$ cat src/rtl/arb_pkg.sv
// Shared definitions for the round-robin bus arbiter.
//   state_t        : arbiter FSM states (IDLE, GRANT)
//   NUM_REQ        : number of requesters
//   ID_W           : width of a requester index
//   TIMEOUT_DEFAULT: default forced-release limit in GRANT cycles
//   id_to_onehot   : requester index -> one-hot grant vector
package arb_pkg;

    localparam int unsigned NUM_REQ         = 16;
    localparam int unsigned ID_W            = 4;
    localparam int unsigned TIMEOUT_DEFAULT = 64;

    typedef enum logic {
        IDLE  = 1'b0,
        GRANT = 1'b1
    } state_t;

    function automatic logic [NUM_REQ-1:0] id_to_onehot(input logic [ID_W-1:0] id);
        return NUM_REQ'(1) << id;
    endfunction

endpackage

$ cat src/rtl/rr_pick.sv
// Combinational round-robin picker: finds the first set request bit scanning
// upward from last_id+1, wrapping from the top index back to 0.
//   req    : request lines
//   last_id: index of the most recent owner
//   any    : at least one request is set
//   win_id : index of the winning requester (0 when any=0)
module rr_pick
    import arb_pkg::*;
(
    input  logic [NUM_REQ-1:0] req,
    input  logic [ID_W-1:0]    last_id,
    output logic               any,
    output logic [ID_W-1:0]    win_id
);

    logic [ID_W-1:0] idx;

    // Offsets 1..NUM_REQ; ID_W-bit addition wraps naturally, offset NUM_REQ is last_id itself.
    always_comb begin
        any    = 1'b0;
        win_id = '0;
        idx    = '0;
        for (int unsigned i = 0; i < NUM_REQ; i++) begin
            idx = last_id + ID_W'(i + 1);
            if (!any && req[idx]) begin
                any    = 1'b1;
                win_id = idx;
            end
        end
    end

endmodule

$ cat src/rtl/bus_arbiter.sv
// Round-robin bus arbiter with a one-cycle IDLE gap between owners.
// Optional forced release after TIMEOUT grant cycles when ARB_TIMEOUT_EN is defined.
//   clock      : rising-edge clock
//   resetn     : asynchronous active-low reset
//   req        : request lines, one per requester
//   done       : owner releases the bus (sampled only in GRANT)
//   gnt        : registered one-hot grant, zero when no owner
//   gnt_id     : binary index of the owner, valid while busy=1
//   busy       : high while a grant is held
//   timeout_err: one-cycle pulse on forced release (0 without ARB_TIMEOUT_EN)
module bus_arbiter #(
    parameter int unsigned NUM_REQ = arb_pkg::NUM_REQ,
    parameter int unsigned TIMEOUT = arb_pkg::TIMEOUT_DEFAULT
) (
    input  logic                     clock,
    input  logic                     resetn,
    input  logic [NUM_REQ-1:0]       req,
    input  logic                     done,
    output logic [NUM_REQ-1:0]       gnt,
    output logic [arb_pkg::ID_W-1:0] gnt_id,
    output logic                     busy,
    output logic                     timeout_err
);

    import arb_pkg::*;

    state_t            state, state_n;
    logic [NUM_REQ-1:0] gnt_n;
    logic [ID_W-1:0]   gnt_id_n;
    logic              busy_n;
    logic [ID_W-1:0]   last_id, last_id_n;
    logic              pick_any;
    logic [ID_W-1:0]   pick_id;
    logic              free;

`ifdef ARB_TIMEOUT_EN
    localparam int unsigned CNT_W = (TIMEOUT > 2) ? $clog2(TIMEOUT) : 1;

    logic [CNT_W-1:0] cnt, cnt_n;
    logic             err_n;
    logic             expired;

    assign expired = (cnt == CNT_W'(TIMEOUT - 1));
`else
    logic unused_timeout;

    assign unused_timeout = ^TIMEOUT;
    assign timeout_err    = 1'b0;
`endif

    rr_pick u_pick (
        .req     (req),
        .last_id (last_id),
        .any     (pick_any),
        .win_id  (pick_id)
    );

    // Next-state and registered-output logic.
    always_comb begin
        state_n   = state;
        gnt_n     = gnt;
        gnt_id_n  = gnt_id;
        busy_n    = busy;
        last_id_n = last_id;
        free      = 1'b0;
`ifdef ARB_TIMEOUT_EN
        cnt_n     = cnt;
        err_n     = 1'b0;
`endif
        case (state)
            IDLE: begin
                if (pick_any) begin
                    state_n  = GRANT;
                    gnt_n    = id_to_onehot(pick_id);
                    gnt_id_n = pick_id;
                    busy_n   = 1'b1;
`ifdef ARB_TIMEOUT_EN
                    cnt_n    = '0;
`endif
                end
            end
            GRANT: begin
                free = done || !req[gnt_id];
`ifdef ARB_TIMEOUT_EN
                // A normal release on the expiry edge wins over the timeout.
                if (!free && expired) begin
                    free  = 1'b1;
                    err_n = 1'b1;
                end
                cnt_n = cnt + CNT_W'(1);
`endif
                if (free) begin
                    state_n   = IDLE;
                    gnt_n     = '0;
                    busy_n    = 1'b0;
                    last_id_n = gnt_id;
                end
            end
            default: state_n = IDLE;
        endcase
    end

    // State and output registers.
    always_ff @(posedge clock or negedge resetn) begin
        if (!resetn) begin
            state   <= IDLE;
            gnt     <= '0;
            gnt_id  <= '0;
            busy    <= 1'b0;
            last_id <= ID_W'(NUM_REQ - 1);
        end else begin
            state   <= state_n;
            gnt     <= gnt_n;
            gnt_id  <= gnt_id_n;
            busy    <= busy_n;
            last_id <= last_id_n;
        end
    end

`ifdef ARB_TIMEOUT_EN
    // Grant-duration counter and forced-release pulse.
    always_ff @(posedge clock or negedge resetn) begin
        if (!resetn) begin
            cnt         <= '0;
            timeout_err <= 1'b0;
        end else begin
            cnt         <= cnt_n;
            timeout_err <= err_n;
        end
    end
`endif

endmodule
$ cat config.mk
export PLATFORM = ihp-sg13g2
export DESIGN_NAME = bus_arbiter
export DESIGN_NICKNAME = d
export VERILOG_FILES = /design/src/rtl/arb_pkg.sv /design/src/rtl/rr_pick.sv /design/src/rtl/bus_arbiter.sv
export SDC_FILE = /design/constraint.sdc
export NUM_CORES = 1
export LEC_CHECK = 0
export BUFFER_PORTS_ARGS = -buffer_cell sg13g2_buf_2
export CAP_MARGIN = 30
export CORE_MARGIN = 20
export CORE_UTILIZATION = 62
export DETAILED_ROUTE_END_ITERATION = 7
export GPL_TIMING_DRIVEN = 0
export PLACE_DENSITY = 0.88
export SETUP_SLACK_MARGIN = 0.5
export SLEW_MARGIN = 40
export SYNTH_ARGS = -nofsm -noshare
export SYNTH_HDL_FRONTEND = slang
export SYNTH_HIERARCHICAL = 1
export SYNTH_SLANG_ARGS = --single-unit
$ cat constraint.sdc
create_clock -name clock -period 3.47 [get_ports clock]
set_input_delay 0.694 -clock clock [delete_from_list [all_inputs] [get_ports clock]]
set_output_delay 0.694 -clock clock [all_outputs]
set_load 0.1 [all_outputs]
==> Flow_metrics.wiki, run 1 <==
{| class="wikitable"
! Metric !! Value
|-
| Outcome || complete, no violations
|-
| Number of design-rule violations left by the first detailed-router iteration || 670
|-
| Core ar. || ~10000 µm²
|-
| Full die area || 20100 µm²
|-
| Post-Synthesis Cell Area || 6420 µm²
|-
| Initial core utilization || around 65%
|-
| Global-route wire length before repair || 27100 µm
|-
| Port buffer count || 39
|-
| Vias in the first global route || 4088
|-
| Count of final setup violators || 0
|-
| Post-route clock period utilization || a little under nine tenths
|-
| Total Neg Setup Slack || 0 ns
|-
| FP Rows || 26
|-
| Post-layout nets || between 600 and 700
|-
| Average routed wire per standard cell || 34.1 µm
|-
| Leading cell types by count after synthesis || sg13g2_nand2_1, sg13g2_o21ai_1, sg13g2_mux2_1
|-
| Share of cells above drive strength 1 || 22.6%
|-
| Detailed-routing wirelength on Metal2 || 8460 µm
|-
| Clock input transition at the sequential cells of the worst setup and hold paths || 0.05 ns
|-
| Type of destination of the critical path || flip-flop
|-
| Filler instances || 361
|-
| Peak fanout along the critical path || 8
|-
| Count of non-filler cells in the finished layout || 592
|-
| Cell type with the largest total area after synthesis || sg13g2_dfrbpq_1
|-
| Worst EP arrival || 3.04 ns
|-
| Antenna viol nets, final || 0
|-
| Slew margin rel. || between 80 and 90%
|-
| Number of maximum-capacitance violations || 0
|-
| Tapcells inserted || 0
|-
| Worst clock skew || 0.00559 ns
|-
| Req. time, crit path || roughly 3.5 ns
|-
| Placed instance count || 532
|-
| Combined global-route utilization of all metal layers || 11.7%
|-
| Final hold viol count || 0
|-
| Die Width || roughly 140 µm
|-
| Count of state elements after synthesis || 26
|-
| Synthesized net count || 481
|-
| Unrepaired setup endpoints after global routing || yes
|-
| Final weighted congestion in routability-driven placement || 0.549
|-
| Top-Level Pins || 41
|-
| H-tree depth || 2
|-
| HPWL Detailed || 13000 µm
|-
| Drc violations || 0
|-
| # clock sinks || 26
|-
| Largest net degree at the start of global routing || 9
|-
| Number of standard cells after synthesis || 462
|-
| Syn Area/Cell || approximately 14 µm²
|-
| Sequential area share after synthesis || 19.8%
|-
| Vertical die dimension || 142 µm
|-
| Clock tree from TritonCTS || built
|-
| Ys flop type || sg13g2_dfrbpq_1
|-
| Routed wire length on Metal3 || 8170 µm
|-
| Clock buffers created by TritonCTS || 5
|-
| Total wire length || 20200 µm
|-
| Relative area change from synthesis to final layout || 22.0%
|-
| Number of antenna repair diodes || 0
|-
| Startpoint type of the worst setup path || input pin
|-
| Number of different library cells in the post-synthesis netlist || 38
|-
| Total iterations of the first detailed-routing run || 5
|-
| Area share of the leading cell type in the synthesized netlist || 19.8%
|-
| Fmax || 336 MHz
|-
| GR Overflow Total || 0
|-
| Type of the worst min-delay path || reg2reg
|-
| Warnings from Yosys || 4
|-
| Time the final worst path needs with I/O delays and setup || 2.98 ns
|-
| Via-to-Cell Ratio || 7.89
|-
| Slew Viols, Final || 0
|-
| Number of max-fanout violations in the final report || 0
|-
| Clock latency on the worst-skew pair || 0.20 ns
|-
| Largest cells by area after synthesis || sg13g2_dfrbpq_1, sg13g2_mux4_1, sg13g2_mux2_1
|-
| CTS Root Buffer Type || sg13g2_buf_4
|-
| Metal4 routed WL || approximately 3400 µm
|-
| Worst setup path category || in2reg
|-
| Number of antenna violations at the first check in global routing || 0
|-
| Maximum clock insertion buffer count || 2
|-
| Tightest Pin Transition || 0.328 ns
|-
| Dominant cell by count in the synthesized netlist || sg13g2_nand2_1
|-
| Vias after detailed routing || 4672
|}
## worst max-delay path: stages
cell and delay, ns:
sg13g2_buf_2 0.07, sg13g2_buf_2 0.12, sg13g2_mux2_2 0.18, sg13g2_mux4_1 0.26
sg13g2_and2_1 0.11, sg13g2_nand3b_1 0.16, sg13g2_nor4_2 0.24, sg13g2_nand3_1 0.16
sg13g2_nor2_1 0.11, sg13g2_nand3_1 0.20, sg13g2_nand2_2 0.12, sg13g2_buf_2 0.16
sg13g2_buf_1 0.13, sg13g2_buf_4 0.14, sg13g2_nand2_1 0.07, sg13g2_o21ai_1 0.11
## sequential cells by signal, indices dropped and copies added (netlist names)
register,count
gnt_id,4
busy,1
state,1
gnt,16
last_id,4
## worst paths after layout
| check | from | depth (start not counted) | slack, ns | end |
|---|---|---|---|---|
| max | req[12] | 16 | 0.49 | gnt[12]$_DFFE_PN0P_ |
| min reg2reg | gnt[11]$_DFFE_PN0P_ | 2 | 0.30 | gnt[11]$_DFFE_PN0P_ |
| max in group asynchronous | resetn | 3 | 2.32 | gnt[8]$_DFFE_PN0P_ |
| min | gnt[11]$_DFFE_PN0P_ | 2 | 0.30 | gnt[11]$_DFFE_PN0P_ |
| min in group asynchronous | resetn | 2 | 0.86 | gnt[9]$_DFFE_PN0P_ |
| max reg2reg | last_id[0]$_DFFE_PN1P_ | 23 | 0.50 | gnt[12]$_DFFE_PN0P_ |
## cell families (layout without fill, tap and decap cells)
family / after synthesis / after routing / synth area share (%)
and+or+nand+nor: 206 / 206 / 29.8
AOI/OAI and AO/OA: 108 / 108 / 16.6
buffers and inverters: 59 / 189 / 9.72
muxes: 54 / 54 / 22.1
DFF: 26 / 26 / 19.8
xor gates and xnor gates: 8 / 8 / 1.81
other: 1 / 1 / 0.113
## cells in the final DEF, fill, tap and decap left out, types with 4 or more instances in the layout
cell type / count
sg13g2_nor3_2: 6
sg13g2_nand3_1: 18
sg13g2_or2_1: 7
sg13g2_nand4_1: 10
sg13g2_buf_2: 61
sg13g2_or4_1: 6
sg13g2_buf_8: 17
sg13g2_nor2b_1: 12
sg13g2_a221oi_1: 4
sg13g2_dfrbpq_1: 24
sg13g2_inv_1: 21
sg13g2_nand3b_1: 6
sg13g2_nor2b_2: 4
sg13g2_a21o_1: 9
sg13g2_nor2_1: 26
sg13g2_mux2_1: 30
sg13g2_nand2b_1: 9
sg13g2_nor3_1: 12
sg13g2_nand2_1: 48
sg13g2_a21oi_1: 28
sg13g2_nor4_2: 5
sg13g2_and3_1: 7
sg13g2_o21ai_1: 49
sg13g2_and2_1: 16
sg13g2_mux4_1: 22
sg13g2_xnor2_1: 8
sg13g2_buf_1: 65
sg13g2_buf_4: 19
sg13g2_a22oi_1: 14
## cell type report
type | count | area, µm² | share of cell area [%]
Buffer | 36 | 535 | 6.83
Clock buffer | 5 | 72.6 | 0.926
Clock inverter | 2 | 10.9 | 0.139
Inverter | 23 | 136 | 1.74
Multi-Input combinational cell | 376 | 4610 | 58.9
Sequential cell | 26 | 1280 | 16.3
Tie cell | 1 | 7.26 | 0.0926
Timing Repair Buffer | 123 | 1180 | 15.1
## metal layers
metal,track usage [%],share of wire (%),vias up
Metal1,-,-,1979
Metal2,29.9,42,2132
Metal3,18.0,40,543
Metal4,0.566,17,18
Metal5,0,0.71,-
## what timing repair did
item                       in CTS  in global routing
setup endpoints to repair      22                 21
pin swaps                       9                 18
hold buffers                    0                  0
setup buffers                  16                 37
gates resized for setup        32                 48
## through the flow
stage                     area (µm²)  setup WS (ns)  util [%]  hold WS, ns
final                           7840          0.492      78.7        0.296
after CTS                       7320          0.501      73.6        0.299
after global placement          6780          0.289      68.1        0.282
after floorplan                 6420          0.770         -        0.270
after detailed placement        7000         -0.285      70.3        0.286
after global routing            7840          0.360      78.7        0.317
Power of run 1 is left out: the tool's default activity adds up to more than one toggle a clock period on the data nets, which glitch-free logic cannot reach.
==> inputs of run 2 (changes only) <==
CTS_BUF_LIST = sg13g2_buf_8 sg13g2_buf_16   (was unset)
==> Flow_metrics.wiki, run 2 (synthesis results as in run 1) <==
{| class="wikitable"
! Metric !! Value
|-
| Vertical die dimension || 142 µm
|-
| Core ar. || 9950 µm²
|-
| HPWL Detailed || 13000 µm
|-
| Worst-case hold slack || 0.310 ns
|-
| Clock buffers created by TritonCTS || 5
|-
| Average routed wire per standard cell || between 30 and 40 µm
|-
| Outcome || complete, no violations
|-
| Share of cells above drive strength 1 || ~22%
|-
| Delay contributed by the slowest stage of the critical path || 0.27 ns
|-
| Slew Viols, Final || 0
|-
| Total iterations of the first detailed-routing run || 5
|-
| Worst EP arrival || 3.12 ns
|-
| Req. time, crit path || 3.47 ns
|-
| Number of antenna violations at the first check in global routing || 0
|-
| Cell at the slowest stage of the critical path || sg13g2_or4_1
|-
| Initial core utilization || ~65%
|-
| Worst reg2reg endpoint || gnt[11]$_DFFE_PN0P_
|-
| Crit path buffers/inverters || 8
|-
| Number of maximum-capacitance violations || 0
|-
| Drc violations || 0
|-
| Critical Path Most Common Cell || sg13g2_buf_1
|-
| Beginning of the worst register-to-register path || last_id[0]$_DFFE_PN1P_
|-
| Unrepaired setup endpoints after global routing || yes
|-
| Type of destination of the critical path || flip-flop
|-
| Combined global-route utilization of all metal layers || about an eighth
|-
| Count of final setup violators || 0
|-
| Vias in the first global route || around 4000
|-
| CTS Root Buffer Type || sg13g2_buf_8
|-
| Tapcells inserted || 0
|-
| Full die area || 20100 µm²
|-
| Cells on worst reg2reg path || 25
|-
| Startpoint of the most critical setup path || req[0]
|-
| Hold buffer count at cts || 0
|-
| Final core utilization || approximately four fifths
|-
| Largest registers || gnt (16), gnt_id (4), last_id (4)
|-
| Post-layout nets || 615
|-
| Type of the worst min-delay path || reg2reg
|-
| Critical Path End || gnt[11]$_DFFE_PN0P_
|-
| Top-Level Pins || 41
|-
| Number of design-rule violations left by the first detailed-router iteration || between 800 and 900
|-
| Number of max-fanout violations in the final report || 0
|-
| Vias after detailed routing || 4835
|-
| Peak fanout along the critical path || 8
|-
| Time the final worst path needs with I/O delays and setup || 3.12 ns
|-
| Final weighted congestion in routability-driven placement || 0.549
|-
| Relative area change from synthesis to final layout || 23.6%
|-
| Clock latency on the worst-skew pair || 0.15 ns
|-
| Global-route wire length before repair || 26900 µm
|-
| Antenna viol nets, final || 0
|-
| Commonest cells after routing, fill and taps aside || sg13g2_buf_1, sg13g2_buf_2, sg13g2_o21ai_1, sg13g2_nand2_1, sg13g2_mux2_1
|-
| Final hold viol count || 0
|-
| Most common library cell in the layout ignoring fill and taps || sg13g2_buf_1
|-
| Slew margin rel. || between 80% and 90%
|-
| H-tree depth || 2
|-
| Clock tree from TritonCTS || built
|-
| FP Rows || 26
|-
| Critical Path Stages || 20
|-
| Cell family contributing the most delay on the critical path || buffers and inverters
|-
| Startpoint type of the worst setup path || input pin
|-
| Max FFs per register || 16
|-
| Filler instances || roughly 360
|-
| R2R Setup Slk || about 0.38 ns
|-
| Most flops, register || gnt
|-
| GR Overflow Total || 0
|-
| Clock input transition at the sequential cells of the worst setup and hold paths || 0.03 ns
|-
| Cells along the critical path || buf_2 > buf_4 > mux4_1 > buf_2 > nand2_1 > mux2_1 > nand3_1 > buf_1 > buf_1 > buf_2 > nor4_1 > a21oi_1 > buf_1 > nand2_1 > a21o_1 > or4_1 > buf_1 > nor2b_2 > nand4_1 > o21ai_1
|-
| Die Width || approximately 140 µm
|-
| Worst min-delay path startpoint || busy$_DFFE_PN0P_
|-
| Largest net degree at the start of global routing || 9
|-
| Fmax || 320 MHz
|-
| Port buffer count || 39
|-
| Via-to-Cell Ratio || 8.11
|-
| Worst setup path category || in2reg
|-
| Number of antenna repair diodes || 0
|-
| Worst clock skew || 0.00128 ns
|-
| Post-route clock period utilization || 90.0%
|-
| Total wire length || ~21000 µm
|-
| # clock sinks || 26
|-
| Tightest Pin Transition || between 0.3 and 0.4 ns
|-
| Maximum clock insertion buffer count || 2
|}
-- run 2: cell count changes in the layout (fill, tap and decap cells not counted), sizes merged --
cell	delta
buf	+4
-- run 2: what timing repair did --
item	CTS	global route
pin swaps	10	24
setup buffers	18	39
setup endpoints to repair	22	21
gates resized for setup	37	46
endpoints found under the hold margin	0	0
-- run 2: final cells by class --
class	count	area [µm²]	area share (%)
Timing Repair Buffer	127	1210	15.2
Clock inverter	2	10.9	0.137
Buffer	36	561	7.06
Tie cell	1	7.26	0.0914
Sequential cell	26	1270	16.0
Inverter	23	140	1.76
Multi-Input combinational cell	376	4620	58.2
Clock buffer	5	118	1.49
-- run 2: worst min path at each step --
stage,depth (start not counted),endpoint
5_1_grt,2,gnt[6]$_DFFE_PN0P_
3_3_place_gp,2,gnt[6]$_DFFE_PN0P_
6_report,2,busy$_DFFE_PN0P_
3_5_place_dp,2,gnt[9]$_DFFE_PN0P_
2_1_floorplan,2,last_id[3]$_DFFE_PN1P_
4_1_cts,2,gnt[11]$_DFFE_PN0P_
-- run 2: per-stage QoR --
| step | setup TNS, ns | cell area (µm²) | cells | setup WS, ns |
|---|---|---|---|---|
| finish | 0 | 7940 | 596 | 0.347 |
| CTS | 0 | 7400 | 557 | 0.492 |
| floorplan | 0 | 6420 | 462 | 0.770 |
| detailed placement | -3.15 | 7000 | 532 | -0.285 |
| global route | 0 | 7940 | 596 | 0.310 |
| global placement | 0 | 6780 | 501 | 0.289 |
-- run 2: tightest hold or removal path, cell delays in order, from the launching register on --
cell             delay, ns
sg13g2_dfrbpq_1       0.18
sg13g2_inv_1          0.04
sg13g2_o21ai_1        0.06
-- run 2: routing by layer --
| metal | wire length [µm] | part of all wire, % | track usage, % |
|---|---|---|---|
| Metal3 | 8470 | 40 | 17.6 |
| Metal2 | 8960 | 42 | 29.7 |
| Metal4 | 3520 | 17 | 0.895 |
| Metal5 | 311 | 1.5 | 0 |
Power of run 2 is left out for the same reason.
==> inputs of run 3 (changes only) <==
clock period = 3.4 ns   (was 3.47 ns; I/O delays follow)
==> Flow_metrics.wiki, run 3 (synthesis results as in run 1) <==
{| class="wikitable"
! Metric !! Value
|-
| Outcome || complete, no violations
|-
| Port buffer count || 39
|-
| Relative area change from synthesis to final layout || 35.1%
|-
| Initial core utilization || 64.5%
|-
| Number of max-fanout violations in the final report || 0
|-
| Max FFs per register || 16
|-
| # clock sinks || 26
|-
| Time the final worst path needs with I/O delays and setup || approximately 3.2 ns
|-
| Count of final setup violators || 0
|-
| Die Width || 142 µm
|-
| Clock buffers created by TritonCTS || 5
|-
| Routing usage on Metal2 || 30.8%
|-
| Average routed wire per standard cell || between 40 and 50 µm
|-
| Slew Viols, Final || 0
|-
| Cell at the slowest stage of the critical path || sg13g2_or4_1
|-
| HPWL Detailed || 13000 µm
|-
| Most utilized layer in the global route result || Metal2
|-
| Req. time, crit path || 3.40 ns
|-
| Vias in the first global route || between 4000 and 5000
|-
| Peak fanout along the critical path || 8
|-
| GR Overflow Total || 0
|-
| Metal4 Track Usage GR || less than 1%
|-
| Final weighted congestion in routability-driven placement || about 0.55
|-
| Unrepaired setup endpoints after global routing || yes
|-
| Most common library cell in the layout ignoring fill and taps || sg13g2_buf_1
|-
| Global-route wire length before repair || ~27000 µm
|-
| Final hold viol count || 0
|-
| Cells along the critical path || inv_1 > buf_4 > buf_2 > buf_8 > buf_4 > buf_4 > nand3b_1 > buf_1 > a21oi_2 > nor3_2 > a21o_1 > buf_1 > and3_1 > buf_2 > a21oi_1 > a22oi_1 > mux2_1 > or4_1 > buf_1 > nor2_2 > nand4_1 > o21ai_1
|-
| Largest registers || gnt (16), gnt_id (4), last_id (4)
|-
| GRT Metal3 Usage || 17.7%
|-
| Commonest cells after routing, fill and taps aside || sg13g2_buf_1, sg13g2_buf_2, sg13g2_o21ai_1, sg13g2_nand2_1, sg13g2_buf_8
|-
| Clock tree from TritonCTS || built
|-
| Count of non-filler cells in the finished layout || roughly 630
|-
| Vertical die dimension || 142 µm
|-
| Top-Level Pins || 41
|-
| Vias after detailed routing || 5398
|-
| Crit path buffers/inverters || 10
|-
| Clock input transition at the sequential cells of the worst setup and hold paths || about 0.03 ns
|-
| Metal4 routed WL || 5820 µm
|-
| Maximum clock insertion buffer count || 2
|-
| Minimum setup slack after placement || -0.355 ns
|-
| Post-route clock period utilization || 94.5%
|-
| FP Rows || 26
|-
| Total iterations of the first detailed-routing run || 7
|-
| Antenna viol nets, final || 0
|-
| Number of design-rule violations left by the first detailed-router iteration || 837
|-
| Slew margin rel. || a little under nine tenths
|-
| Delay contributed by the slowest stage of the critical path || 0.31 ns
|-
| Total Neg Setup Slack || 0 ns
|-
| Number of antenna violations at the first check in global routing || 0
|-
| Cell family contributing the most delay on the critical path || buffers and inverters
|-
| Combined global-route utilization of all metal layers || between 10% and 20%
|-
| Detailed-routing wirelength on Metal2 || 9560 µm
|-
| Type of the worst min-delay path || reg2reg
|-
| Via-to-Cell Ratio || approximately 8.5
|-
| Drc violations || 0
|-
| Most flops, register || gnt
|-
| Worst-case hold slack || 0.317 ns
|-
| CTS Root Buffer Type || sg13g2_buf_8
|-
| Tapcells inserted || 0
|-
| Post-layout nets || about 650
|-
| Placed instance count || 532
|-
| Final worst-path setup slack || around 0.19 ns
|-
| Core ar. || between 9000 and 10000 µm²
|-
| Worst clock skew || 0.00511 ns
|-
| Tightest Pin Transition || about 0.36 ns
|-
| Number of antenna repair diodes || 0
|-
| Routed wire length on Metal3 || 9630 µm
|-
| H-tree depth || 2
|-
| Full die area || 20100 µm²
|-
| Largest net degree at the start of global routing || 9
|-
| Startpoint type of the worst setup path || flip-flop
|-
| Share of cells above drive strength 1 || between 20% and 30%
|-
| Number of maximum-capacitance violations || 0
|-
| Clock latency on the worst-skew pair || 0.15 ns
|-
| Total wire length || 25600 µm
|-
| Type of destination of the critical path || flip-flop
|-
| Worst setup path category || reg2reg
|-
| Worst EP arrival || 3.22 ns
|-
| Fmax || 311 MHz
|}
-- run 3: stage by stage --
step                utilization, %  instance area [µm²]
floorplan                        -                 6420
global placement              68.1                 6780
detailed placement            70.3                 7000
CTS                           75.1                 7480
global route                  87.2                 8680
finish                        87.2                 8680
-- run 3: final timing paths --
path                                        start                  end  slack, ns  depth (start not counted)
max                        last_id[2]$_DFFE_PN1P_  gnt[10]$_DFFE_PN0P_       0.19                         22
min                            gnt[6]$_DFFE_PN0P_   gnt[6]$_DFFE_PN0P_       0.32                          2
max reg2reg                last_id[2]$_DFFE_PN1P_  gnt[10]$_DFFE_PN0P_       0.19                         22
min reg2reg                    gnt[6]$_DFFE_PN0P_   gnt[6]$_DFFE_PN0P_       0.32                          2
max in group asynchronous                  resetn     busy$_DFFE_PN0P_       2.16                          3
min in group asynchronous                  resetn   gnt[4]$_DFFE_PN0P_       0.92                          2
-- run 3: repair_timing --
action                     CTS  global route
resized for setup           46            87
setup endpoints to repair   22            21
hold endpoints to repair     0             0
pin swaps                   13            31
setup buffers               22            72
cloned                       0             0
hold buffers                 0             0
-- run 3: layout make-up --
cell class              count  area (µm²)
clock buffers               5         118
repair buffers            164        1830
plain buffers              36         635
tie cells                   1        7.26
multi-input cells         376        4660
clock inverters             2        10.9
flip-flops and latches     26        1280
fillers                   257        1280
inverters                  23         140
-- run 3: worst reg2reg max path, stage delays in order (launching register included) --
cell and delay, ns:
sg13g2_dfrbpq_1 0.20, sg13g2_inv_1 0.08, sg13g2_buf_4 0.13, sg13g2_buf_2 0.12, sg13g2_buf_8 0.11, sg13g2_buf_4 0.11, sg13g2_buf_4 0.13, sg13g2_nand3b_1 0.20
sg13g2_buf_1 0.12, sg13g2_a21oi_2 0.07, sg13g2_nor3_2 0.05, sg13g2_a21o_1 0.16, sg13g2_buf_1 0.10, sg13g2_and3_1 0.09, sg13g2_buf_2 0.10, sg13g2_a21oi_1 0.11
sg13g2_a22oi_1 0.16, sg13g2_mux2_1 0.15, sg13g2_or4_1 0.31, sg13g2_buf_1 0.12, sg13g2_nor2_2 0.14, sg13g2_nand4_1 0.21, sg13g2_o21ai_1 0.09
-- run 3: routing by layer --
metal   vias to the layer above  part of all wire, %
Metal3                      862                   38
Metal2                     2372                   37
Metal4                      107                   23
Metal5                        -                  2.2
Metal1                     2057                    -
Power of run 3 is left out for the same reason.
